===== src/rtl/rx_frame_ctl.sv =====
// -----------------------------------------------------------------------------
// rx_frame_ctl
//
// Receive-side frame controller sitting behind the HDLC receive deframer.
// Each received frame is sequenced into one of two 256-byte slots of an
// external receive buffer RAM. Frames are filtered on the destination station
// (first byte). On the closing status a frame is committed or discarded.
// Committed frames are presented to the host oldest first. Saturating
// good/CRC/drop/abort counters are kept alongside.
//
// Ports
//   netclk          clock shared with the deframer and the buffer RAM
//   reset           asynchronous, active-high
//   byte_ready      deframer byte strobe (level; rising edge = new byte)
//   dout[7:0]       deframer byte, valid on the byte_ready rising edge
//   frame_complete  closing flag seen (level; rising edge counts)
//   frame_valid     FCS good, sampled on the frame_complete rising edge
//   frame_abort     abort sequence seen (level; rising edge counts)
//   idle            line idle (level)
//   my_station[7:0] local station number
//   promisc         accept every destination
//   buf_we          buffer write strobe
//   buf_addr[8:0]   buffer write address {slot, offset}
//   buf_wdata[7:0]  buffer write data
//   frame_avail     at least one committed slot
//   frame_slot      oldest committed slot
//   frame_len[8:0]  payload length of that slot, FCS excluded
//   frame_release   one-cycle pulse, frees the slot shown on frame_slot
//   cnt_good/crc/drop/abort[7:0]  saturating event counters
//   cnt_clear       synchronous clear of all four counters
// -----------------------------------------------------------------------------
module rx_frame_ctl #(
    parameter int         MIN_LEN     = 6,
    parameter int         GAP_TIMEOUT = 64,
    parameter logic [7:0] BCAST       = 8'hFF
) (
    input  logic       netclk,
    input  logic       reset,
    input  logic       byte_ready,
    input  logic [7:0] dout,
    input  logic       frame_complete,
    input  logic       frame_valid,
    input  logic       frame_abort,
    input  logic       idle,
    input  logic [7:0] my_station,
    input  logic       promisc,
    output logic       buf_we,
    output logic [8:0] buf_addr,
    output logic [7:0] buf_wdata,
    output logic       frame_avail,
    output logic       frame_slot,
    output logic [8:0] frame_len,
    input  logic       frame_release,
    output logic [7:0] cnt_good,
    output logic [7:0] cnt_crc,
    output logic [7:0] cnt_drop,
    output logic [7:0] cnt_abort,
    input  logic       cnt_clear
);

    localparam int         GW       = $clog2(GAP_TIMEOUT + 1);
    localparam logic [GW-1:0] GAP_MAX = GW'(GAP_TIMEOUT);
    localparam logic [8:0] MIN_CNT  = 9'(MIN_LEN);
    localparam logic [8:0] MAX_CNT  = 9'd256;

    typedef enum logic [1:0] {
        ST_IDLE    = 2'd0,
        ST_RECV    = 2'd1,
        ST_DISCARD = 2'd2
    } state_t;

    state_t        state_q, state_d;
    logic          byte_ready_q, frame_complete_q, frame_abort_q;
    logic [8:0]    count_q, count_d;
    logic [GW-1:0] gap_q, gap_d;
    logic          wr_slot_q, wr_slot_d;
    logic          rd_slot_q, rd_slot_d;
    logic [1:0]    full_q, full_d;
    logic [8:0]    len0_q, len0_d, len1_q, len1_d;
    logic          we_q, we_d;
    logic [8:0]    addr_q, addr_d;
    logic [7:0]    wdata_q, wdata_d;
    logic [7:0]    good_q, good_d, crc_q, crc_d, drop_q, drop_d, abrt_q, abrt_d;

    logic byte_edge, complete_edge, abort_edge;
    logic gap_hit, abort_ev, dest_ok, release_ok, commit;
    logic inc_good, inc_crc, inc_drop, inc_abort;

    // Edge detection: pulse in the first cycle the level input is high.
    assign byte_edge     = byte_ready     & ~byte_ready_q;
    assign complete_edge = frame_complete & ~frame_complete_q;
    assign abort_edge    = frame_abort    & ~frame_abort_q;

    assign gap_hit    = (gap_q == GAP_MAX);
    assign abort_ev   = abort_edge | idle | gap_hit;
    assign dest_ok    = (dout == my_station) || (dout == BCAST) || promisc;
    assign release_ok = frame_release & (|full_q);

    // -------------------------------------------------------------------------
    // Frame sequencing FSM: next state, buffer write request, counter events.
    // -------------------------------------------------------------------------
    always_comb begin
        // NOTE: every variable gets a default before the case so no path
        // leaves it unassigned; a missing default infers a latch.
        state_d   = state_q;
        count_d   = count_q;
        we_d      = 1'b0;
        addr_d    = addr_q;
        wdata_d   = wdata_q;
        commit    = 1'b0;
        inc_good  = 1'b0;
        inc_crc   = 1'b0;
        inc_drop  = 1'b0;
        inc_abort = 1'b0;

        unique case (state_q)
            ST_IDLE: begin
                if (byte_edge) begin
                    if (full_q[wr_slot_q]) begin
                        // Both slots still held by the host: frame is lost.
                        inc_drop = 1'b1;
                        state_d  = ST_DISCARD;
                    end else if (dest_ok) begin
                        we_d    = 1'b1;
                        addr_d  = {wr_slot_q, 8'h00};
                        wdata_d = dout;
                        count_d = 9'd1;
                        state_d = ST_RECV;
                    end else begin
                        // Not addressed to us: skip silently.
                        state_d = ST_DISCARD;
                    end
                end
            end

            ST_RECV: begin
                // Abort outranks the closing flag, which outranks a new byte.
                if (abort_ev) begin
                    inc_abort = 1'b1;
                    state_d   = ST_IDLE;
                end else if (complete_edge) begin
                    if (!frame_valid) begin
                        inc_crc = 1'b1;
                    end else if (count_q >= MIN_CNT) begin
                        commit   = 1'b1;
                        inc_good = 1'b1;
                    end else begin
                        inc_drop = 1'b1;
                    end
                    state_d = ST_IDLE;
                end else if (byte_edge) begin
                    if (count_q == MAX_CNT) begin
                        // Slot already holds 256 bytes: oversize frame.
                        inc_drop = 1'b1;
                        state_d  = ST_DISCARD;
                    end else begin
                        we_d    = 1'b1;
                        addr_d  = {wr_slot_q, count_q[7:0]};
                        wdata_d = dout;
                        count_d = count_q + 9'd1;
                    end
                end
            end

            ST_DISCARD: begin
                if (abort_ev || complete_edge) begin
                    state_d = ST_IDLE;
                end
            end

            default: state_d = ST_IDLE;
        endcase
    end

    // Gap timer runs only inside a frame; any byte or fresh entry restarts it.
    always_comb begin
        gap_d = gap_q;
        if (state_q == ST_IDLE || state_d != state_q || byte_edge) begin
            gap_d = '0;
        end else if (!gap_hit) begin
            gap_d = gap_q + GW'(1);
        end
    end

    // -------------------------------------------------------------------------
    // Slot bookkeeping. Commit and release touch different slots, so both may
    // apply in the same cycle.
    // -------------------------------------------------------------------------
    always_comb begin
        full_d    = full_q;
        len0_d    = len0_q;
        len1_d    = len1_q;
        wr_slot_d = wr_slot_q;
        rd_slot_d = rd_slot_q;
        if (commit) begin
            full_d[wr_slot_q] = 1'b1;
            if (wr_slot_q) len1_d = count_q - 9'd2;
            else           len0_d = count_q - 9'd2;
            wr_slot_d = ~wr_slot_q;
        end
        if (release_ok) begin
            full_d[rd_slot_q] = 1'b0;
            rd_slot_d         = ~rd_slot_q;
        end
    end

    // -------------------------------------------------------------------------
    // Saturating counters; clear wins over a same-cycle increment.
    // -------------------------------------------------------------------------
    function automatic logic [7:0] sat_inc(input logic [7:0] v, input logic inc);
        return (inc && v != 8'hFF) ? v + 8'd1 : v;
    endfunction

    always_comb begin
        good_d = cnt_clear ? 8'h00 : sat_inc(good_q, inc_good);
        crc_d  = cnt_clear ? 8'h00 : sat_inc(crc_q,  inc_crc);
        drop_d = cnt_clear ? 8'h00 : sat_inc(drop_q, inc_drop);
        abrt_d = cnt_clear ? 8'h00 : sat_inc(abrt_q, inc_abort);
    end

    // -------------------------------------------------------------------------
    // State registers.
    // -------------------------------------------------------------------------
    // NOTE: sequential state uses non-blocking assignments so every register
    // samples pre-edge values regardless of evaluation order.
    always_ff @(posedge netclk or posedge reset) begin
        if (reset) begin
            // Edge detectors start high: a level already present when reset
            // is released is not treated as a new edge.
            byte_ready_q     <= 1'b1;
            frame_complete_q <= 1'b1;
            frame_abort_q    <= 1'b1;
            state_q          <= ST_IDLE;
            count_q          <= '0;
            gap_q            <= '0;
            wr_slot_q        <= 1'b0;
            rd_slot_q        <= 1'b0;
            full_q           <= '0;
            len0_q           <= '0;
            len1_q           <= '0;
            we_q             <= 1'b0;
            addr_q           <= '0;
            wdata_q          <= '0;
            good_q           <= '0;
            crc_q            <= '0;
            drop_q           <= '0;
            abrt_q           <= '0;
        end else begin
            byte_ready_q     <= byte_ready;
            frame_complete_q <= frame_complete;
            frame_abort_q    <= frame_abort;
            state_q          <= state_d;
            count_q          <= count_d;
            gap_q            <= gap_d;
            wr_slot_q        <= wr_slot_d;
            rd_slot_q        <= rd_slot_d;
            full_q           <= full_d;
            len0_q           <= len0_d;
            len1_q           <= len1_d;
            we_q             <= we_d;
            addr_q           <= addr_d;
            wdata_q          <= wdata_d;
            good_q           <= good_d;
            crc_q            <= crc_d;
            drop_q           <= drop_d;
            abrt_q           <= abrt_d;
        end
    end

    assign buf_we      = we_q;
    assign buf_addr    = addr_q;
    assign buf_wdata   = wdata_q;
    assign frame_avail = |full_q;
    assign frame_slot  = rd_slot_q;
    assign frame_len   = rd_slot_q ? len1_q : len0_q;
    assign cnt_good    = good_q;
    assign cnt_crc     = crc_q;
    assign cnt_drop    = drop_q;
    assign cnt_abort   = abrt_q;

endmodule

===== config.mk =====
export PLATFORM = asap7
export DESIGN_NAME = rx_frame_ctl
export DESIGN_NICKNAME = d
export VERILOG_FILES = /design/src/rtl/rx_frame_ctl.sv
export SDC_FILE = /design/constraint.sdc
export NUM_CORES = 1
export LEC_CHECK = 0
export BUFFER_PORTS_ARGS = -buffer_cell BUFx2_ASAP7_75t_R
export CELL_PAD_IN_SITES_DETAIL_PLACEMENT = 0
export CELL_PAD_IN_SITES_GLOBAL_PLACEMENT = 1
export CORE_MARGIN = 1.2
export CORE_UTILIZATION = 50
export CORNER = TC
export CTS_CLUSTER_DIAMETER = 40
export DETAILED_ROUTE_END_ITERATION = 6
export PLACE_DENSITY = 0.87
export SYNTH_ARGS = -nofsm -noshare
export SYNTH_HDL_FRONTEND = slang
export SYNTH_SLANG_ARGS = --single-unit

===== constraint.sdc =====
# times in ps, capacitances in fF
create_clock -name netclk -period 985 [get_ports netclk]
set_clock_uncertainty 5 [all_clocks]
set_input_delay 98.5 -clock netclk [delete_from_list [all_inputs] [get_ports netclk]]
set_output_delay 98.5 -clock netclk [all_outputs]
set_load 1 [all_outputs]

==> metrics, run 1 <==
status finished, final reports clean; fmax 2.43 GHz; WP data required between 1000 and 1500 ps; Syn Std Cell Area 78.2 um^2; top_reg_cell synth DFFASRHQNx1; die area around 220 um^2; dpl hpwl about 1.1 mm; post-synth top area cell DFFASRHQNx1; overall power around 0.30 mW; Hold Crit Class in2reg; Worst Setup Path Type reg2reg; Synth top cells by count DFFASRHQNx1, INVx1, AND2x2, NAND2x1, OA21x2; drt total wl 1.53 mm; Pwr Density 3300 nW/um^2; Synth top area share 45.1%; final std cells w/o fill 794; M3 routed WL 735 um; Worst-Margin Slew between 150 and 200 ps; top-count cell post-synth DFFASRHQNx1; Max IR drop VDD about 1100 uV; vias per std cell 7.06; DR top layer M5; CTS clk-pin slew, worst paths 27 ps; placed instance count 778; pre-CTS WS 567 ps; Vias 5605; Arr. time, crit path roughly 460 ps; total clock sinks 93; worst setup margin ~570 ps; Antenna Nets Post-Route 0; multi-input logic area 37.4 um^2; Hold Buf Count CTS 0; Netlist cell types 39; Placed Area 88.8 um^2; M2 wire length roughly 610 um; TritonCTS buffer count 9; Max-Cap Viols 0; global-route wire length before repair 2.51 mm; average size of a mapped cell 0.146 um^2; Die Ht 14.9 um; Residual DRC 0; Core Box Area roughly 150 um^2; Layout fillers 832; DRT Pass-1 Iters 3; worst-case hold slack 30.0 ps; vias in the first global route 5085; Cells after Synth roughly 540; P_sw 0.112 mW; post_cts resized 0; setup TNS 0 ps; H-tree depth 3; Bufs on Longest Clock Path 2; post-synthesis sequential area ratio 45.1%; CP max FO 28; M4 WL 135 um; Final #Nets 725; fin util 59.9%; Logic pwr share 38.0%; fraction of registers with async set/reset 100%; initial core utilization 51.8%; FP Rows 45; Final Cycle Share 41.8%; IO buf count 86; pin count of the biggest net entering global routing between 50 and 60; clk root buf BUFx4; Tot GR Track Use 8.39%; gpl congestion approximately 0.56; Min Clock Period, post-route 412 ps; Die W 14.9 um; antenna diode count 0; main area contributors after synthesis DFFASRHQNx1, XNOR2x2, OA21x2, INVx1, OA211x2; WL/cell 1.93 um; CTS tree built; final hold viol count 0; Slew Limit Fails 0; P_leak 67.6 nW; First DRT Iteration DRCs 212; yosys warns 1; Sequential Power Share about 41%; Worst Setup End Kind flip-flop; unrepaired setup endpoints after global routing false; postcts setup bufs 0; I/O pin count a little under 90; final instance area 90.4 um^2; grt ovf 0; share of layout cells above drive strength 1 33.9%; Sequential Area around 35 um^2; final setup fails 0; Synth Register Bits 93; Layout area overhead 15.6%; Slew HR roughly two fifths; element type at the critical path start flip-flop; Power Internal approximately 0.19 mW; Sw Share 37.4%; Clock Power Share 20.6%; Clock Latency Late Sink 65 ps
[flip-flops by register name (all words and copies together) (netlist names)]
signal            count
buf_wdata             8
frame_abort_q         1
cnt_drop              8
len0_q                9
frame_complete_q      1
buf_addr              9
gap_q                 7
count_q               9
cnt_good              8
cnt_abort             8
byte_ready_q          1
state_q               2
buf_we                1
full_q                2
frame_slot            1
len1_q                9
cnt_crc               8
wr_slot_q             1
[final cells by class]
type	count	area share [%]
clock buffers	13	1.48
clock inverters	3	0.258
inverters	70	3.50
multi-input cells	345	41.3
flip-flops and latches	93	39.0
well taps	90	2.90
tie cells	93	4.50
repair buffers	87	7.03
[critical path, stage by stage, from the launching register on]
cell         delay, ps
DFFASRHQNx1        100
AND5x2              55
AND4x1              22
OR4x2               90
OA21x2              54
INVx6               24
AO21x1              25
[final timing paths]
| kind | start | endpoint | slack, ps | cells after the start |
|---|---|---|---|---|
| worst max-delay path | count_q[5] | buf_wdata[3] | 573 | 6 |
| worst min-delay path | frame_complete | frame_complete_q | 30 | 1 |
| worst max register to register | count_q[5] | buf_wdata[3] | 573 | 6 |
| worst min register to register | buf_addr[4] | buf_addr[4] | 52 | 1 |
| max in group asynchronous | reset | byte_ready_q | 745 | 3 |
| min in group asynchronous | reset | cnt_good[2] | 52 | 2 |
[per-layer routing]
| metal | up-vias | track usage [%] |
|---|---|---|
| M1 | 2081 | - |
| M2 | 3129 | 20.1 |
| M3 | 345 | 15.9 |
| M4 | 50 | 2.50 |
| M5 | 0 | 2.66 |
| M6 | 0 | 0 |
| M7 | - | 0 |
[placed cells by master (no fill, tap or decap), types with 2 or more instances in the layout]
master	instances
AND2x2	32
AND3x1	27
AND4x1	17
AND5x1	6
AO21x1	22
AO31x2	5
AOI211x1	4
AOI21x1	16
AOI22x1	2
BUFx2	89
BUFx4	9
DFFASRHQNx1	93
INVx1	68
INVx3	3
NAND2x1	32
NAND3x1	3
NOR2x1	12
NOR3x1	4
OA211x2	25
OA21x2	32
OAI21x1	13
OAI22x1	7
OR2x2	9
OR3x1	30
OR4x1	10
OR5x1	4
TIEHIx1	93
XNOR2x2	25
[kinds of logic after synthesis]
family / after synthesis / share of synthesized area [%]
AND/OR/NAND/NOR: 188 / 22.9
AO/OA/AOI/OAI: 131 / 19.6
buffers and inverters: 96 / 7.10
flip-flops: 93 / 45.1
XOR/XNOR: 26 / 5.33
other: 1 / 0.0559
[power groups by stage]
stage	clock network [mW]	logic, mW	registers [mW]
2_1_floorplan	0	0.101	0.116
3_3_place_gp	0	0.112	0.126
3_5_place_dp	0	0.113	0.126
4_1_cts	0.0628	0.114	0.124
5_1_grt	0.0660	0.120	0.125
6_report	0.0614	0.113	0.124
Note: power is estimated with default switching activity, not from simulation.
==> inputs of run 2 (changes only) <==
CORE_UTILIZATION = 47   (was 50)
PLACE_DENSITY = 0.82   (was 0.87)
clock period = 410 ps   (was 985 ps; I/O delays follow)
==> run 2 against run 1 <==
  * Sequential share of layout area fell by 1.3 points
  * Final cell count increased by 4.5%
  * Worst setup slack got worse by 520 ps
  * First-iteration DRC count is 56% lower
  * Design area increased by 3.3%
  * Critical endpoint is now buf_wdata[7]
==> metrics, run 2 (synthesis gave the netlist of run 1 again) <==
Sequential Area around 35 um^2; Hold Crit Class in2reg; vias in the first global route 5339; element type at the critical path start flip-flop; M2 wire length 606 um; Core Box Area 163 um^2; final instance area 93.4 um^2; CTS tree built; Worst-Margin Slew about 130 ps; multi-input logic area ~37 um^2; Max-Cap Viols 0; die area 234 um^2; Logic pwr share between 40% and 50%; WL/cell 1.91 um; most frequent cells in the layout BUFx2, DFFASRHQNx1, TIEHIx1, INVx1; FP Rows 47; Die W 15.3 um; CP max FO 19; Residual DRC 0; unrepaired setup endpoints after global routing false; leading cell type in the layout, fill and taps excluded BUFx2; Tot GR Track Use 8.34%; initial core utilization 48.0%; Power Internal 0.479 mW; global-route wire length before repair ~2.5 mm; Layout fillers 889; M3 routed WL between 700 and 800 um; antenna diode count 0; Sw Share 36.3%; Die Ht 15.3 um; P_sw 0.273 mW; P_leak 71.7 nW; IO buf count 86; Arr. time, crit path 403 ps; share of layout cells above drive strength 1 36.8%; WP data required 454 ps; Sequential Power Share 37.1%; M4 WL 154 um; total clock sinks 93; Pwr Density 8050 nW/um^2; Bufs on Longest Clock Path 2; H-tree depth 3; worst-case hold slack 2.16 ps; vias per std cell around 6.9; Worst Setup End Kind flip-flop; fmax 2.79 GHz; grt ovf 0; status finished, final reports clean; CTS clk-pin slew, worst paths 27 ps; Clock Latency Late Sink 65 ps; final setup fails 0; final hold viol count 0; pin count of the biggest net entering global routing 38; Slew Limit Fails 0; Max IR drop VDD 3650 uV; Worst Setup Path Type reg2reg; TritonCTS buffer count 9; Vias 5732; drt total wl 1.59 mm; I/O pin count 87; Slew HR 60.4%; First DRT Iteration DRCs 93; setup TNS 0 ps; Min Clock Period, post-route 359 ps; DRT Pass-1 Iters 4; Layout area overhead 19.4%; Final #Nets around 760; gpl congestion 0.592; Clock Power Share 22.4%; Final Cycle Share roughly 90%; Placed Area 90.4 um^2; post_cts resized 0; Antenna Nets Post-Route 0; dpl hpwl 1.16 mm; clk root buf BUFx4
run 2: cell types whose count changed in the layout (fill, tap and decap cells not counted), sizes merged:
cell and change:
INV -1, BUF +33
run 2: power by group through the flow:
| stage | Combinational [mW] | Sequential [mW] | Clock [mW] |
|---|---|---|---|
| after floorplan | 0.243 | 0.279 | 0 |
| after global placement | 0.301 | 0.285 | 0 |
| after detailed placement | 0.302 | 0.285 | 0 |
| after CTS | 0.305 | 0.279 | 0.171 |
| after global routing | 0.321 | 0.281 | 0.180 |
| final | 0.305 | 0.279 | 0.168 |
run 2: what timing repair did:
item | CTS | global route
setup buffers | 0 | 0
hold buffers | 15 | 1
hold endpoints to repair | 43 | 2
run 2: layer usage:
| layer | global-route usage, % | vias up | share of wire [%] |
|---|---|---|---|
| M1 | - | 2145 | - |
| M2 | 18.5 | 3194 | 38 |
| M3 | 17.0 | 339 | 49 |
| M4 | 2.66 | 54 | 9.7 |
| M5 | 2.56 | 0 | 2.8 |
| M6 | 0 | 0 | 0 |
| M7 | 0 | - | 0 |
run 2: cell type report:
class | instances | share of cell area (%)
inverter | 70 | 3.39
tap | 94 | 2.93
multi-input combinational | 345 | 40.0
clock buffer | 14 | 1.87
tie | 93 | 4.35
timing repair buffer | 119 | 9.55
clock inverter | 2 | 0.156
sequential | 93 | 37.7
run 2: metrics by stage:
step                      total power, mW  cells  utilization [%]  setup slack (ps)
after floorplan                     0.523    627                -              5.69
after global placement              0.586    798             55.4              69.4
after detailed placement            0.587    798             55.4              60.2
after CTS                           0.755    829             57.2              57.2
after global routing                0.782    830             57.3              46.4
final                               0.752    830             57.3              51.0
run 2: path summary, 6_finish.rpt:
path | startpoint | endpoint | slack (ps) | cells after the start
worst max-delay path | count_q[7] | buf_wdata[7] | 51 | 6
worst min-delay path | cnt_clear | cnt_good[7] | 2 | 2
worst max register to register | count_q[7] | buf_wdata[7] | 51 | 6
worst min register to register | buf_addr[5] | buf_addr[5] | 52 | 1
max in group asynchronous | reset | cnt_abort[4] | 280 | 4
min in group asynchronous | reset | len0_q[3] | 9 | 3
run 2: worst max-delay path: stages, from the launching register on:
cell,delay [ps]
DFFASRHQNx1,86
AND5x2,50
AND4x1,20
OR4x2,73
OA21x2,46
INVx6,24
AO21x2,29
==> inputs of run 3 (changes only) <==
CTS_BUF_LIST = BUFx16f_ASAP7_75t_R   (was unset)
==> run 3 against run 2 <==
  * Count of clock-buffer cells in the layout shrank 5
  * Via count shrank 0.61%
  * Die area is the same
  * Design area grew 0.50%
  * Non-clock buffer count shrank 13
  * Critical path depth is the same
  * Sequential share of layout area shrank 0.19 points
  * First-iteration DRC count is the same
  * Final cell count shrank 1.6%
  * Highest routed layer unchanged
==> metrics, run 3 (synthesis gave the netlist of run 1 again) <==
status finished, final reports clean; pre-CTS WS ~60 ps; GR Layer Usage M3 16.6%; Hold Crit Class in2reg; Slew HR 60.2%; Max IR drop VDD roughly 3400 uV; gpl congestion 0.592; Pwr Density 9010 nW/um^2; initial core utilization 48.0%; P_leak around 73 nW; M4 WL 148 um; setup TNS 0 ps; total clock sinks a little over 90; Bufs on Longest Clock Path 2; FP Rows 47; Cell Chain, Critical Path AND5x2, AND4x1, OR4x2, OA21x2, INVx6, AO21x2; multi-input logic area ~37 um^2; FF-to-FF setup slack approximately 55 ps; CP max FO 19; CTS clk-pin slew, worst paths approximately 14 ps; Slew Limit Fails 0; share of layout cells above drive strength 1 35.5%; TritonCTS buffer count 9; Tot GR Track Use around 8.3%; Layout fillers around 880; FF-to-FF End buf_wdata[7]; final setup fails 0; worst setup margin 55.1 ps; Vias 5697; Antenna Nets Post-Route 0; Worst Setup Path Type reg2reg; critical path's slowest cell DFFASRHQNx1; GR peak layer M2; Placed Area between 90 and 100 um^2; worst hold stages 2; global-route wire length before repair between 2 and 3 mm; vias in the first global route 5313; I/O pin count 87; Worst-Margin Slew about 130 ps; M2 global-route usage 18.5%; dpl hpwl 1.16 mm; M2 wire length 610 um; clk root buf BUFx16f; grt ovf 0; Buf/Inv on CP 1; WL/cell 1.93 um; IO buf count 86; Layout area overhead 20.0%; Reg2Reg Depth 6; min-delay src byte_ready; Final #Nets between 700 and 800; First DRT Iteration DRCs 93; Worst Setup End Kind flip-flop; vias per std cell 6.97; most frequent cells in the layout DFFASRHQNx1, TIEHIx1, BUFx2, INVx1; H-tree depth 3; Hold Path End byte_ready_q; M3 routed WL 769 um; drt total wl 1.58 mm; M4 usage in global routing 2.76%; Die W between 15 and 20 um; pin count of the biggest net entering global routing 38; Die Ht around 15 um; Core Box Area 163 um^2; final instance area 93.9 um^2; Sequential Area 35.3 um^2; Min Clock Period, post-route around 350 ps; Clock Latency Late Sink 50 ps; Critical Path Max Stage Delay 81 ps; fmax ~2.8 GHz; Max-Cap Viols 0; element type at the critical path start flip-flop; cell family with most CP delay simple AND/OR/NAND/NOR gates; final hold viol count 0; Residual DRC 0; die area 234 um^2; antenna diode count 0; unrepaired setup endpoints after global routing false; DRT Pass-1 Iters 4; Arr. time, crit path 380 ps; WP data required 435 ps; CTS tree built; RR Startpoint count_q[7]; Final Cycle Share between 80% and 90%
-- run 3: changes by cell type in the layout (fill, tap and decap cells not counted) --
cell,previous run,this run
BUFx10,2,0
BUFx16f,0,9
BUFx2,103,89
BUFx4,9,0
BUFx8,2,0
INVx1,68,69
INVx2,0,4
-- run 3: per-layer routing --
layer / share of wire, % / vias to the layer above
M3: 49 / 328
M1: - / 2119
M5: 3.0 / 0
M6: 0 / 0
M2: 39 / 3196
M7: 0 / -
M4: 9.4 / 54
-- run 3: final cells by class --
cell class	instances	share of cell area [%]
Clock buffer	9	3.08
Inverter	70	3.37
Multi-Input combinational cell	345	39.8
Clock inverter	7	0.450
Tie cell	93	4.33
Tap cell	94	2.92
Timing Repair Buffer	106	8.50
Sequential cell	93	37.6
-- run 3: where the power goes --
part | switching [mW] | total, mW | internal [mW]
Sequential | 0.0325 | 0.282 | 0.249
Combinational | 0.152 | 0.303 | 0.151
Clock | 0.107 | 0.262 | 0.155
Total | 0.291 | 0.846 | 0.555
-- run 3: worst max path at each step --
| stage | slack [ps] | startpoint | end | cells after the start |
|---|---|---|---|---|
| finish | 55 | count_q[7] | buf_wdata[7] | 6 |
| floorplan | 6 | reset | byte_ready_q | 1 |
| global placement | 69 | count_q[7] | buf_wdata[7] | 6 |
| CTS | 59 | count_q[7] | buf_wdata[7] | 6 |
| detailed placement | 60 | count_q[7] | buf_wdata[5] | 6 |
| global route | 48 | count_q[7] | buf_wdata[7] | 6 |
-- run 3: repair_timing --
item	CTS	global route
resized for setup	0	0
hold buffers	3	0
setup buffers	0	0
hold endpoints to repair	3	0
-- run 3: per-stage QoR --
step / hold WS, ps / instances / power (mW) / utilization (%)
6_report: 9.41 / 817 / 0.846 / 57.6
3_5_place_dp: 46.6 / 798 / 0.587 / 55.4
3_3_place_gp: 46.2 / 798 / 0.586 / 55.4
2_1_floorplan: 25.6 / 627 / 0.523 / -
4_1_cts: 8.85 / 817 / 0.849 / 57.6
5_1_grt: 9.50 / 817 / 0.877 / 57.6
